`src/rtl/ra_bist_march_32x32.sv`:
```
// March C- BIST sequencer for the 32x32 register array.
// Drives array controls, compares both read ports and records the first miscompare.
module ra_bist_march_32x32 #(
  parameter int RD_LAT = 1
) (
  input  logic        clk,
  input  logic        reset,
  input  logic        start,
  input  logic [0:31] bg_pat,
  output logic        rd0_enb,
  output logic [0:4]  rd0_adr,
  input  logic [0:31] rd0_dat,
  output logic        rd1_enb,
  output logic [0:4]  rd1_adr,
  input  logic [0:31] rd1_dat,
  output logic        wr0_enb,
  output logic [0:4]  wr0_adr,
  output logic [0:31] wr0_dat,
  output logic        active,
  output logic        done,
  output logic        fail,
  output logic [0:31] status
);

  typedef enum logic [3:0] {IDLE, M0, M1, M2, M3, M4, M5, DRAIN, DONE} state_t;

  state_t      state_reg;
  logic [4:0]  adr_reg;
  logic        phase_reg;
  logic [0:31] bg_reg;
  logic        fail_reg;
  logic [4:0]  fail_adr_reg;
  logic [2:0]  fail_elem_reg;
  logic [1:0]  fail_port_reg;
  logic [15:0] cnt_reg;

  // One stage per cycle of read latency; the last stage lines up with returning data.
  logic        pv_reg    [RD_LAT];
  logic [0:31] pexp_reg  [RD_LAT];
  logic [4:0]  padr_reg  [RD_LAT];
  logic [2:0]  pelem_reg [RD_LAT];

  logic        two_op;
  logic        is_read;
  logic        is_write;
  logic        rd_one;
  logic        wr_one;
  logic [2:0]  elem;
  logic [0:31] exp_dat;
  logic        mis0;
  logic        mis1;

  always_comb begin
    two_op   = state_reg inside {M1, M2, M3, M4};
    is_read  = (two_op && !phase_reg) || (state_reg == M5);
    is_write = (state_reg == M0) || (two_op && phase_reg);
    rd_one   = state_reg inside {M2, M4};
    wr_one   = state_reg inside {M1, M3};
    case (state_reg)
      M0:      elem = 3'd0;
      M1:      elem = 3'd1;
      M2:      elem = 3'd2;
      M3:      elem = 3'd3;
      M4:      elem = 3'd4;
      M5:      elem = 3'd5;
      default: elem = 3'd7;
    endcase
    exp_dat = rd_one ? ~bg_reg : bg_reg;
    mis0    = pv_reg[RD_LAT-1] && (rd0_dat != pexp_reg[RD_LAT-1]);
    mis1    = pv_reg[RD_LAT-1] && (rd1_dat != pexp_reg[RD_LAT-1]);
  end

  assign rd0_enb = is_read;
  assign rd1_enb = is_read;
  assign rd0_adr = is_read ? adr_reg : 5'd0;
  assign rd1_adr = is_read ? adr_reg : 5'd0;
  assign wr0_enb = is_write;
  assign wr0_adr = is_write ? adr_reg : 5'd0;
  assign wr0_dat = is_write ? (wr_one ? ~bg_reg : bg_reg) : 32'd0;
  assign active  = state_reg inside {M0, M1, M2, M3, M4, M5, DRAIN};
  assign done    = (state_reg == DONE);
  assign fail    = fail_reg;
  assign status  = {active, done, fail_reg, elem, fail_adr_reg, fail_port_reg,
                    fail_elem_reg, cnt_reg};

  always_ff @(posedge clk or posedge reset) begin
    if (reset) begin
      state_reg     <= IDLE;
      adr_reg       <= 5'd0;
      phase_reg     <= 1'b0;
      bg_reg        <= 32'd0;
      fail_reg      <= 1'b0;
      fail_adr_reg  <= 5'd0;
      fail_elem_reg <= 3'd0;
      fail_port_reg <= 2'd0;
      cnt_reg       <= 16'd0;
      for (int i = 0; i < RD_LAT; i++) begin
        pv_reg[i]    <= 1'b0;
        pexp_reg[i]  <= 32'd0;
        padr_reg[i]  <= 5'd0;
        pelem_reg[i] <= 3'd0;
      end
    end else begin
      pv_reg[0]    <= is_read;
      pexp_reg[0]  <= exp_dat;
      padr_reg[0]  <= adr_reg;
      pelem_reg[0] <= elem;
      for (int i = 1; i < RD_LAT; i++) begin
        pv_reg[i]    <= pv_reg[i-1];
        pexp_reg[i]  <= pexp_reg[i-1];
        padr_reg[i]  <= padr_reg[i-1];
        pelem_reg[i] <= pelem_reg[i-1];
      end

      if (mis0 || mis1) begin
        fail_reg <= 1'b1;
        if (cnt_reg != 16'hFFFF) cnt_reg <= cnt_reg + 16'd1;
        if (!fail_reg) begin
          fail_adr_reg  <= padr_reg[RD_LAT-1];
          fail_elem_reg <= pelem_reg[RD_LAT-1];
          fail_port_reg <= {mis1, mis0};
        end
      end

      case (state_reg)
        IDLE, DONE: begin
          if (start) begin
            state_reg     <= M0;
            adr_reg       <= 5'd0;
            phase_reg     <= 1'b0;
            bg_reg        <= bg_pat;
            fail_reg      <= 1'b0;
            fail_adr_reg  <= 5'd0;
            fail_elem_reg <= 3'd0;
            fail_port_reg <= 2'd0;
            cnt_reg       <= 16'd0;
          end
        end
        M0: begin
          if (adr_reg == 5'd31) begin
            state_reg <= M1;
            adr_reg   <= 5'd0;
          end else begin
            adr_reg <= adr_reg + 5'd1;
          end
        end
        M1, M2: begin
          phase_reg <= ~phase_reg;
          if (phase_reg) begin
            if (adr_reg == 5'd31) begin
              state_reg <= (state_reg == M1) ? M2 : M3;
              adr_reg   <= (state_reg == M1) ? 5'd0 : 5'd31;
            end else begin
              adr_reg <= adr_reg + 5'd1;
            end
          end
        end
        M3, M4: begin
          phase_reg <= ~phase_reg;
          if (phase_reg) begin
            if (adr_reg == 5'd0) begin
              state_reg <= (state_reg == M3) ? M4 : M5;
              adr_reg   <= 5'd31;
            end else begin
              adr_reg <= adr_reg - 5'd1;
            end
          end
        end
        M5: begin
          if (adr_reg == 5'd0) begin
            state_reg <= DRAIN;
            adr_reg   <= 5'd0;
          end else begin
            adr_reg <= adr_reg - 5'd1;
          end
        end
        DRAIN: begin
          // adr doubles as the drain cycle counter
          if (adr_reg == 5'(RD_LAT - 1)) begin
            state_reg <= DONE;
            adr_reg   <= 5'd0;
          end else begin
            adr_reg <= adr_reg + 5'd1;
          end
        end
        default: state_reg <= IDLE;
      endcase
    end
  end

endmodule
```
`config.mk`:
```
export PLATFORM = asap7
export DESIGN_NAME = ra_bist_march_32x32
export DESIGN_NICKNAME = d
export VERILOG_FILES = /design/src/rtl/ra_bist_march_32x32.sv
export SDC_FILE = /design/constraint.sdc
export NUM_CORES = 1
export LEC_CHECK = 0
export BUFFER_PORTS_ARGS = -buffer_cell BUFx3_ASAP7_75t_R
export CORE_UTILIZATION = 50
export CORNER = TC
export CTS_BUF_LIST = BUFx8_ASAP7_75t_R BUFx16f_ASAP7_75t_R
export DETAILED_ROUTE_END_ITERATION = 8
export PLACE_DENSITY = 0.78
export SLEW_MARGIN = 30
export SYNTH_ARGS = -nofsm -noshare
export SYNTH_HDL_FRONTEND = slang
export SYNTH_SLANG_ARGS = --single-unit
```
`constraint.sdc`:
```
# times in ps, capacitances in fF
create_clock -name clk -period 300 [get_ports clk]
set_input_delay 15 -clock clk [delete_from_list [all_inputs] [get_ports clk]]
set_output_delay 15 -clock clk [all_outputs]
set_load 10 [all_outputs]
```
# Word-level counts from Yosys, hierarchy flattened
# Cells that the tools add are included.
[totals]
ff_bits = 110
input_bits = 99
output_inout_bits = 85
wordCells = 110
[classes]
n_addsub = 3
n_eq_ne = 20
muxes = 48
n_bitwise = 2
n_reduce_logical = 24
[ops]
columns = ["operator", "n"]
rows = [
  ["32-bit two-way mux", 3],
  ["5-bit two-way mux", 15],
  ["16-bit two-way mux", 4],
  ["32-bit inequality test", 2],
  ["4-bit two-way mux", 8],
  ["32-bit inverter", 1],
  ["5-bit case mux with 6 select lines", 1],
  ["4-bit case mux with 6 select lines", 1],
  ["3-bit case mux with 6 select lines", 1],
  ["16-bit by 1-bit adder with 16-bit output, second input constant", 1],
  ["4-bit by 3-bit == test with 1-bit output, second input constant", 4],
  ["16-bit inequality test, second input constant", 1],
  ["3-bit two-way mux", 5],
  ["2-bit two-way mux", 5],
  ["2-bit inequality test, second input constant", 5],
  ["4-bit by 2-bit == test with 1-bit output, second input constant", 2],
  ["8-bit AND reduction", 1],
  ["7-bit nonzero test", 1],
  ["2-bit by 1-bit inequality test with 1-bit output, second input constant", 3],
  ["2-bit nonzero test", 3],
  ["6-bit nonzero test", 1],
  ["2-bit OR reduction", 3],
  ["5-bit by 1-bit adder with 5-bit output, second input constant", 1],
  ["5-bit == test, second input constant", 1],
  ["other kinds (15)", 24],
]

# Longest topological paths before layout
# Gate-level depths: netlist (run 1).
[logic_depth]
word_depth = 6
mapped_depth = 8
depth_no_buf = 6

# Worst setup path before layout (run 1)
# OpenSTA, ideal clock, no wires.
[synth_timing]
path_kind = "register to register"
startpoint = "register pexp_reg[23] (netlist bit)"
endpoint = "register cnt_reg[6]"
setup_ps = 19.9
arrival_ps = 314.1
required_ps = 280.1
path_slack_ps = -34.0
stages_incl_launch_ff = 9
path_buffers = 2
synth_period_minus_slack_ps = 334.0
cell_sequence = "DFFASRHQNx1 -> XNOR2x1 -> OR4x2 -> OR4x1 -> OR5x1 -> BUFx6f -> BUFx12f -> NAND3x2 -> AND3x2"
[synth_between]
elab_chain_cells = 6
word_cells_on_any_way = 8
classes_between = "eq/ne: 2; mux: 3; reduce/logical: 3"
[synth_lines]
columns = ["element", "line_no", "text"]
rows = [
  ["start, declared", "39", "logic [0:31] pexp_reg [RD_LAT];"],
  ["start signal, assigned by index", "110", "pexp_reg[i] <= pexp_reg[i-1];"],
  ["32-bit inequality test (on tied branches)", "69, 70", ""],
  ["1-bit logical AND (on tied branches)", "69, 70", ""],
  ["1-bit logical OR *", "115", "if (mis0 || mis1) begin"],
  ["16-bit two-way mux *", "115", ""],
  ["16-bit two-way mux", "127", "if (start) begin"],
  ["16-bit two-way mux *", "125", "case (state_reg)"],
  ["end signal, assigned", "117", "if (cnt_reg != 16'hFFFF) cnt_reg <= cnt_reg + 16'd1;"],
  ["end, declared", "35", "logic [15:0] cnt_reg;"],
]
# Every way passes the cells marked *; elsewhere a longest branch is shown, timed or not.
# A chain may end at the register's enable or synchronous reset.

# Worst setup path after layout (run 1)
[layout_timing]
startpoint = "register pexp_reg[24] (netlist bit)"
endpoint = "register cnt_reg[10]"
# The elaborated chain is that of the path after synthesis.

==> reports/metrics.cfg, run 1 <==
[outcome]
status=complete, but fails checks
violations=negative setup slack

[routing]
avgRoutedWirePerCell_um=2.15
routed_wl_um=2470
drt_first_pass_iters=4
ant_nets=0
vias_per_cell=6.61
drc=0
drt_first_iter_violations=143
vias=7597

[critical_path]
rr_worst_depth=7
crit_path_cell_trace=XNOR2x2, OR4x1, OR4x1, OR5x2, BUFx6f, NAND3x2, AND3x2
cp_max_fo=12
startpoint=pexp_reg[24]
cp_common_cell=OR4x1
timing.rr.end=cnt_reg[10]
crit_required_ps=340
cpPeakStageDelay_ps=71
path_class=flop to flop
setup.worst_path.start_class=flop
reg2reg_slack_ps=-59
endpoint_kind=flop
rr_startpoint=pexp_reg[24]
critPathSlowestCell=DFFASRHQNx1
arrival_ps=399

[yosys]
synth.yosys.warnings=1
synth_area_sq_um=99.9
synthTopCellsByArea=DFFASRHQNx1 (42%), XNOR2x2 (17%), NAND2x1 (4.6%)
synthCells=637
ys_types=36
synth_top_area_share_pct=41.7
synthTopCellsByCount=DFFASRHQNx1 (110), XNOR2x2 (104), NAND2x1 (53)
seq_area_frac_synth_pct=41.7
synthFlopType=DFFASRHQNx1
synthMostInstantiatedCell=DFFASRHQNx1
async_reset_ff_share_pct=100
syn_avg_cell_area_sq_um=0.157
synth-seq-cells=110
yosys.area.top_type=DFFASRHQNx1

[timing]
fin_hold_ws_ps=3.97
finalSetupViolCount=100
finalCriticalPeriod_ps=359
setup_ws_ps=-59.0
skew_ps=4.63
slew_headroom_pct=58.4
max_freq_mhz=2790
hold_violations=0
slew_violations=0
rsz0062_at_grt=yes
tightest_slew_ps=133
finalCritPeriodShare_pct=120

[global_route]
grt.overflow.total=0
grt_start_max_net_pins=85
grt_pass1_vias=7117
track_usage_pct=11.0
grt_pass1_wl_um=3640

[final_layout]
n_antenna_cell=0
area_delta_synth_final_pct=47.2
nets=1141
drive_gt1_share_pct=56.0
design_area_sq_um=147
stdcell_count=1150

[placed_design]
port_buffers=183
gp_congestion=0.575
hpwl_um=1670
placed_area_sq_um=127
dpl.cell_count=1047
post-place-ws_ps=-55.3

[die]
fp.dieArea_sq_um=260
num_rows=52
die_x_um=16.1
chipHeight_um=16.1
coreArea_sq_um=198
initial_utilization_pct=50.5
num_io_pins=184

[flow_run]
cap_viol_max_count=0

[pwr]
p_per_area_mw_per_mm2=34300
total_power_w=0.00505
peakVddDrop_uv=10000
p_leak_nw=137

[clock_network]
cts-buffers-inserted=9
clk_latency_ps=57
cts_tree=done
htree_levels=3
clk_pin_slew_ps=23
clockBufferDepth=2
clock-root-buffer=BUFx8
cts_sinks=110

[min_path]
hold_class=input pin to asynchronous set/reset pin

-- what timing repair did --
action                                  in CTS  in global routing
endpoints found under the setup margin      65                111
gates cloned                                 4                  1
resized for setup                          161                 63
hold buffers                                67                  0
pin swaps                                   25                 37
hold endpoints to repair                    59                  0
setup buffers                               12                  9
-- layout make-up --
cell class                      instances  area, sq um
Multi-Input combinational cell        439         55.4
Timing Repair Buffer                  327         37.8
Sequential cell                       110         41.7
Tie cell                              110         4.81
Fill cell                             847         50.8
Clock buffer                           10         1.75
Inverter                               45         2.08
Clock inverter                          5        0.423
Tap cell                              104         3.03
-- worst max-delay path, delay by kind of cell (launching register included) --
kind | cells | cell delay [ps]
xor+xnor | 1 | 42
buf+inv | 1 | 32
flops | 1 | 71
simple gates | 5 | 191
-- cells in the final DEF, fill, tap and decap left out, drive strengths merged --
cell and count:
DFFASRHQN 110, AND3 25, OR3 9, OAI22 1, BUF 337, XNOR2 121, AO21 28, AND2 46
AOI221 1, NOR2 12, OAI21 2, OA211 14, INV 50, NOR3 3, NAND3 13, AOI21 8
OR5 7, OR2 2, AOI22 4, TIEHI 110, OA21 36, OR4 33, XOR2 11, AND5 3
AO22 3, AND4 3, NAND2 54
-- power breakdown --
part           internal, W  switching [W]
logic              0.00201        0.00184
clock network     0.000122       0.000151
registers         0.000742       0.000185
total              0.00287        0.00217
-- layer usage --
| layer | up-vias | track usage (%) | routed length, um | part of all wire (%) |
|---|---|---|---|---|
| M1 | 2771 | - | - | - |
| M2 | 4183 | 24.3 | 835 | 34 |
| M3 | 514 | 23.1 | 1260 | 51 |
| M4 | 129 | 2.94 | 244 | 9.9 |
| M5 | 0 | 3.27 | 126 | 5.1 |
| M6 | 0 | 0 | 0 | 0 |
| M7 | - | 0 | 0 | 0 |
-- cell families (layout without fill, tap and decap cells) --
logic type | count (synthesis) | in the layout | share of synthesized area (%)
compound gates | 97 | 97 | 10.3
xor+xnor | 132 | 132 | 21.4
buf+inv | 87 | 387 | 5.58
flops | 110 | 110 | 41.7
other cells | 1 | 110 | 0.0438
simple gates | 210 | 210 | 20.9
-- worst max-delay path by stage --
stage / end / slack, ps / depth (start not counted)
floorplan: cnt_reg[6] / -30 / 8
global placement: cnt_reg[6] / -53 / 7
detailed placement: cnt_reg[3] / -55 / 7
CTS: cnt_reg[10] / -55 / 7
global route: cnt_reg[10] / -65 / 7
finish: cnt_reg[10] / -59 / 7
-- per-stage QoR --
stage | setup TNS [ps] | util, %
6_report | -2665 | 74.3
5_1_grt | -3398 | 74.3
4_1_cts | -2560 | 72.2
3_5_place_dp | -1289 | 64.0
3_3_place_gp | -1245 | 64.0
2_1_floorplan | -620 | -
(Power assumes the default switching activity.)
==> run 2: changes to the inputs <==
--- a/config.mk
+++ b/config.mk
@@ -8,9 +8,10 @@
 export BUFFER_PORTS_ARGS = -buffer_cell BUFx3_ASAP7_75t_R
 export CORE_UTILIZATION = 50
 export CORNER = TC
-export CTS_BUF_LIST = BUFx8_ASAP7_75t_R BUFx16f_ASAP7_75t_R
+export CTS_BUF_LIST = BUFx2_ASAP7_75t_R BUFx4_ASAP7_75t_R BUFx8_ASAP7_75t_R
 export DETAILED_ROUTE_END_ITERATION = 8
 export PLACE_DENSITY = 0.78
+export REMOVE_ABC_BUFFERS = 1
 export SLEW_MARGIN = 30
 export SYNTH_ARGS = -nofsm -noshare
 export SYNTH_HDL_FRONTEND = slang
==> run 2 against run 1 <==
  * The run still ends with negative setup slack unresolved
  * Hold slack improved by 8.6 ps
  * Critical path type unchanged
  * Maximum frequency is 2.4% lower
  * Die area unchanged
  * Register-to-register slack worse by 9 ps
  * Utilization up 1.5 points
  * Sequential power grew 0.6%
  * Flip-flop and latch count stayed put
  * Design area up 2.0%
  * Clock skew increased by 1.8 ps
  * Largest power group unchanged
  * Largest cell class unchanged
==> reports/metrics.cfg, run 2 (synthesized netlist as in run 1, its figures left out) <==
[final_layout]
nets=1172  ; was 1141
n_antenna_cell=0  ; unchanged
final_common_cell=BUFx3  ; unchanged
area_delta_synth_final_pct=50.2  ; was 47.2%
drive_gt1_share_pct=57.7  ; was 56.0%
final_util_pct=75.8  ; was 74.3%
final_cell_mix=BUFx3 (174), DFFASRHQNx1 (110), TIEHIx1 (110)  ; was BUFx3 (178), DFFASRHQNx1 (110), TIEHIx1 (110)

[timing]
finalCriticalPeriod_ps=368  ; was 359 ps
slew_headroom_pct=64.8  ; was 58.4%
finalCritPeriodShare_pct=123  ; was 120%
slew_violations=0  ; unchanged
finalSetupViolCount=82  ; was 100
max_freq_mhz=2720  ; was 2790 MHz
rsz0062_at_grt=yes  ; unchanged
setup_ws_ps=-67.9  ; was -59.0 ps
fin_hold_ws_ps=12.6  ; was 3.97 ps
tightest_slew_ps=113  ; was 133 ps
skew_ps=6.47  ; was 4.63 ps
fin_tns_setup_ps=-3885  ; was -2665 ps
hold_violations=0  ; unchanged

[critical_path]
rr_worst_depth=7  ; unchanged
cp_common_cell=OR4x1  ; unchanged
timing.rr.end=cnt_reg[10]  ; unchanged
arrival_ps=419  ; was 399 ps
critPathSlowestCell=DFFASRHQNx1  ; unchanged
crit_buf_inv=1  ; unchanged
cp_max_fo=6  ; was 12
path_class=flop to flop  ; unchanged
crit_cells=7  ; unchanged
endpoint_kind=flop  ; unchanged
crit_required_ps=351  ; was 340 ps
reg2reg_slack_ps=-68  ; was -59 ps
crit_path_cell_trace=XNOR2x2, OR4x1, OR4x1, OR5x2, BUFx6f, NAND3x2, AND3x2  ; unchanged
cpLargestDelayFamily=simple AND/OR/NAND/NOR gates  ; unchanged
cp-endpoint=cnt_reg[10]  ; unchanged
cpPeakStageDelay_ps=73  ; was 71 ps
setup.worst_path.start_class=flop  ; unchanged
startpoint=pexp_reg[30]  ; was pexp_reg[24]
rr_startpoint=pexp_reg[30]  ; was pexp_reg[24]

[routing]
avgRoutedWirePerCell_um=2.24  ; was 2.15 um
ant_nets=0  ; unchanged
routed_wl_um=2640  ; was 2470 um
vias=7746  ; was 7597
wl_m4_um=247  ; was 244 um
wl_m2_um=819  ; was 835 um
m3WireLength_um=1430  ; was 1260 um
drt_first_iter_violations=172  ; was 143
drt_first_pass_iters=4  ; unchanged
vias_per_cell=6.55  ; was 6.61
drc=0  ; unchanged

[flow_run]
cap_viol_max_count=0  ; unchanged

[pwr]
peakVddDrop_uv=9920  ; was 10000 uV
p_leak_nw=139  ; was 137 nW
p_per_area_mw_per_mm2=34000  ; was 34300 mW/mm^2

[global_route]
grt_start_max_net_pins=56  ; was 85
track_usage_pct=11.5  ; was 11.0%
grt_pass1_wl_um=3840  ; was 3640 um
grt_pass1_vias=7553  ; was 7117
grt.overflow.total=0  ; unchanged

[placed_design]
port_buffers=183  ; unchanged
post-place-ws_ps=-56.1  ; was -55.3 ps
gp_congestion=0.576  ; was 0.575
hpwl_um=1660  ; was 1670 um

[clock_network]
clk_pin_slew_ps=32  ; was 23 ps
clock-root-buffer=BUFx4  ; was BUFx8
cts_sinks=110  ; unchanged
clk_latency_ps=69  ; was 57 ps
cts_tree=done  ; unchanged
clockBufferDepth=2  ; unchanged
htree_levels=3  ; unchanged
cts-buffers-inserted=9  ; unchanged

[outcome]
status=complete, but fails checks  ; unchanged
violations=negative setup slack  ; unchanged

[die]
num_rows=52  ; unchanged
coreArea_sq_um=198  ; unchanged
chipHeight_um=16.1  ; unchanged
die_x_um=16.1  ; unchanged
num_io_pins=184  ; unchanged
fp.dieArea_sq_um=260  ; unchanged
initial_utilization_pct=50.5  ; unchanged

[min_path]
hold_class=input pin to flop  ; was input pin to asynchronous set/reset pin

run 2: per-stage QoR:
step                instances  power (W)  area [sq um]
floorplan                 704    0.00322           101
global placement         1050    0.00389           126
detailed placement       1050    0.00390           126
CTS                      1175    0.00477           145
global route             1182    0.00523           150
finish                   1182    0.00511           150
run 2: how the worst min path moves through the flow:
stage	start	endpoint	slack [ps]	cells past startpoint
6_report	bg_pat[8]	bg_reg[8]	13	5
5_1_grt	bg_pat[6]	bg_reg[6]	11	5
4_1_cts	reset	adr_reg[0]	12	6
3_5_place_dp	reset	adr_reg[2]	19	2
3_3_place_gp	reset	adr_reg[2]	19	2
2_1_floorplan	bg_pat[0]	bg_reg[0]	26	1
run 2: repair_timing:
| item | CTS | global route |
|---|---|---|
| hold buffers | 102 | 0 |
| hold endpoints to repair | 144 | 0 |
| pin swaps | 59 | 39 |
| setup buffers | 3 | 7 |
| cloned | 4 | 1 |
| gates resized for setup | 176 | 69 |
| setup endpoints to repair | 79 | 97 |
run 2: cell type report:
type / count / area (sq um)
fill: 849 / 47.9
clock inverter: 3 / 0.219
timing repair buffer: 358 / 40.7
multi-input combinational: 439 / 56.1
clock buffer: 13 / 1.41
sequential: 110 / 41.7
tap: 104 / 3.03
tie: 110 / 4.81
inverter: 45 / 2.04
run 2: metal layers:
metal / part of all wire (%) / GRT usage (%)
M6: 0 / 0
M7: 0 / 0
M5: 5.7 / 4.94
M2: 31 / 23.9
M4: 9.3 / 2.79
M3: 54 / 24.5
run 2: power breakdown:
part           switching, W  leakage (nW)  internal, W
clock network      0.000141          1.92    0.0000871
registers          0.000194          20.0     0.000739
logic               0.00186           117      0.00209
run 2: worst register-to-register path: cells and delay by family (launching register included):
family,cells,stage delay [ps]
DFF,1,73
buffers and inverters,1,36
and+or+nand+nor,5,199
xor gates and xnor gates,1,42
==> run 3: changes to the inputs <==
--- a/config.mk
+++ b/config.mk
@@ -11,6 +11,7 @@
 export CTS_BUF_LIST = BUFx2_ASAP7_75t_R BUFx4_ASAP7_75t_R BUFx8_ASAP7_75t_R
 export DETAILED_ROUTE_END_ITERATION = 8
 export PLACE_DENSITY = 0.78
+export RECOVER_POWER = 25
 export REMOVE_ABC_BUFFERS = 1
 export SLEW_MARGIN = 30
 export SYNTH_ARGS = -nofsm -noshare
==> run 3 against run 2 <==
  * Sequential share of layout area hardly changed
  * Design area decreased by 0.13%
  * The flow still finishes with violations (negative setup slack)
  * Sequential power barely moved
  * Register-to-register slack hardly changed
  * Critical endpoint unchanged
==> reports/metrics.cfg, run 3 (synthesized netlist as in run 1, its figures left out) <==
[outcome]
status=complete, but fails checks  ; unchanged
violations=negative setup slack  ; unchanged

[clock_network]
htree_levels=3  ; unchanged
cts_tree=done  ; unchanged
clk_latency_ps=69  ; about the same
clk_pin_slew_ps=32  ; about the same
cts-buffers-inserted=9  ; unchanged
clock-root-buffer=BUFx4  ; unchanged
cts_sinks=110  ; unchanged
clockBufferDepth=2  ; unchanged

[final_layout]
final_cell_mix=BUFx3 (173), DFFASRHQNx1 (110), TIEHIx1 (110)  ; was BUFx3 (174), DFFASRHQNx1 (110), TIEHIx1 (110)
stdcell_count=1182  ; unchanged
final_common_cell=BUFx3  ; unchanged
area_delta_synth_final_pct=50.0  ; was 50.2%
nets=1172  ; unchanged
drive_gt1_share_pct=57.6  ; was 57.7%
n_antenna_cell=0  ; unchanged
design_area_sq_um=150  ; about the same
fillerInstances=851  ; was 849

[placed_design]
dpl.cell_count=1050  ; unchanged
port_buffers=183  ; unchanged
gp_congestion=0.576  ; unchanged
placed_area_sq_um=126  ; unchanged
post-place-ws_ps=-56.1  ; unchanged
hpwl_um=1660  ; unchanged

[routing]
drt_first_pass_iters=4  ; unchanged
drc=0  ; unchanged
m3WireLength_um=1430  ; unchanged
wl_m4_um=246  ; was 247 um
routed_wl_um=2640  ; unchanged
ant_nets=0  ; unchanged
avgRoutedWirePerCell_um=2.24  ; unchanged
vias_per_cell=6.55  ; about the same
drt_first_iter_violations=172  ; unchanged
vias=7744  ; was 7746
wl_m2_um=820  ; was 819 um

[timing]
rsz0062_at_grt=yes  ; unchanged
finalCriticalPeriod_ps=368  ; unchanged
slew_headroom_pct=20.6  ; was 64.8%
max_freq_mhz=2720  ; unchanged
slew_violations=0  ; unchanged
tightest_slew_ps=254  ; was 113 ps
fin_hold_ws_ps=12.6  ; about the same
finalSetupViolCount=81  ; was 82
hold_violations=0  ; unchanged
setup_ws_ps=-67.9  ; unchanged
finalCritPeriodShare_pct=123  ; unchanged
skew_ps=6.47  ; about the same

[die]
num_io_pins=184  ; unchanged
initial_utilization_pct=50.5  ; unchanged
coreArea_sq_um=198  ; unchanged
num_rows=52  ; unchanged
chipHeight_um=16.1  ; unchanged
die_x_um=16.1  ; unchanged
fp.dieArea_sq_um=260  ; unchanged

[critical_path]
setup.worst_path.start_class=flop  ; unchanged
cp_max_fo=6  ; unchanged
crit_required_ps=351  ; about the same
cpPeakStageDelay_ps=73  ; about the same
cpLargestDelayFamily=simple AND/OR/NAND/NOR gates  ; unchanged
path_class=flop to flop  ; unchanged
crit_path_cell_trace=XNOR2x2, OR4x1, OR4x1, OR5x2, BUFx6f, NAND3x2, AND3x2  ; unchanged
arrival_ps=419  ; about the same
endpoint_kind=flop  ; unchanged
critPathSlowestCell=DFFASRHQNx1  ; unchanged
crit_buf_inv=1  ; unchanged
cp_common_cell=OR4x1  ; unchanged

[global_route]
grt_pass1_vias=7553  ; unchanged
grt_pass1_wl_um=3840  ; unchanged
grt_start_max_net_pins=56  ; unchanged
grt.overflow.total=0  ; unchanged
track_usage_pct=11.5  ; unchanged

[min_path]
hold_class=input pin to flop  ; unchanged

[pwr]
peakVddDrop_uv=9920  ; about the same
p_per_area_mw_per_mm2=34100  ; was 34000 mW/mm^2
p_leak_nw=139  ; about the same

[flow_run]
cap_viol_max_count=0  ; unchanged

==> run 3: cell count changes in the layout (fill, tap and decap cells not counted) <==
cell	delta
BUFx2	+3
BUFx6f	-2
INVx1	+1
BUFx3	-1
INVx3	-1
==> run 3: layout make-up <==
cell class                 count  area [sq um]  share of cell area (%)
multi-input combinational    439          56.1                    37.5
sequential                   110          41.7                    27.8
timing repair buffer         358          40.5                    27.0
tie                          110          4.81                    3.21
tap                          104          3.03                    2.02
inverter                      45          2.01                    1.34
clock buffer                  13          1.41                   0.944
clock inverter                 3         0.219                   0.146
==> run 3: per-layer routing <==
metal / share of wire (%) / track usage, % / vias to the layer above
M4: 9.3 / 2.79 / 148
M2: 31 / 23.9 / 4231
M5: 5.7 / 4.94 / 0
M6: 0 / 0 / 0
M1: - / - / 2826
M7: 0 / 0 / -
M3: 54 / 24.5 / 539
==> run 3: path summary, 6_finish.rpt <==
check	endpoint	slack (ps)	from	cells after the start
max reg2reg	cnt_reg[10]	-68	pexp_reg[30]	7
min	bg_reg[8]	13	bg_pat[8]	5
min in group asynchronous	adr_reg[0]	22	reset	6
min reg2reg	fail	64	fail	1
max	cnt_reg[10]	-68	pexp_reg[30]	7
max in group asynchronous	pexp_reg[13]	163	reset	6
==> run 3: metrics by stage <==
step,TNS (ps),util (%),total power [W]
finish,-3876,75.7,0.00511
global placement,-1185,63.7,0.00389
detailed placement,-1278,63.7,0.00390
floorplan,-20828,-,0.00322
global route,-4535,75.7,0.00523
CTS,-3603,73.2,0.00477
==> run 3: worst register-to-register path, stage by stage (launching register included) <==
cell and delay, ps:
DFFASRHQNx1 73, XNOR2x2 42, OR4x1 40, OR4x1 42, OR5x2 70, BUFx6f 36, NAND3x2 16, AND3x2 30
==> run 3: what timing repair did <==
action                                  CTS  global route
resized for setup                       176            69
hold buffers                            102             0
setup buffers                             3             7
endpoints found under the setup margin   79            97
cloned                                    4             1
pin swaps                                59            39
endpoints found under the hold margin   144             0
==> run 3: report_power, final <==
part | leakage (nW) | switching, W | internal [W]
clock | 1.92 | 0.000140 | 0.0000871
sequential | 20.0 | 0.000194 | 0.000740
combinational | 117 | 0.00186 | 0.00209
total | 139 | 0.00219 | 0.00291
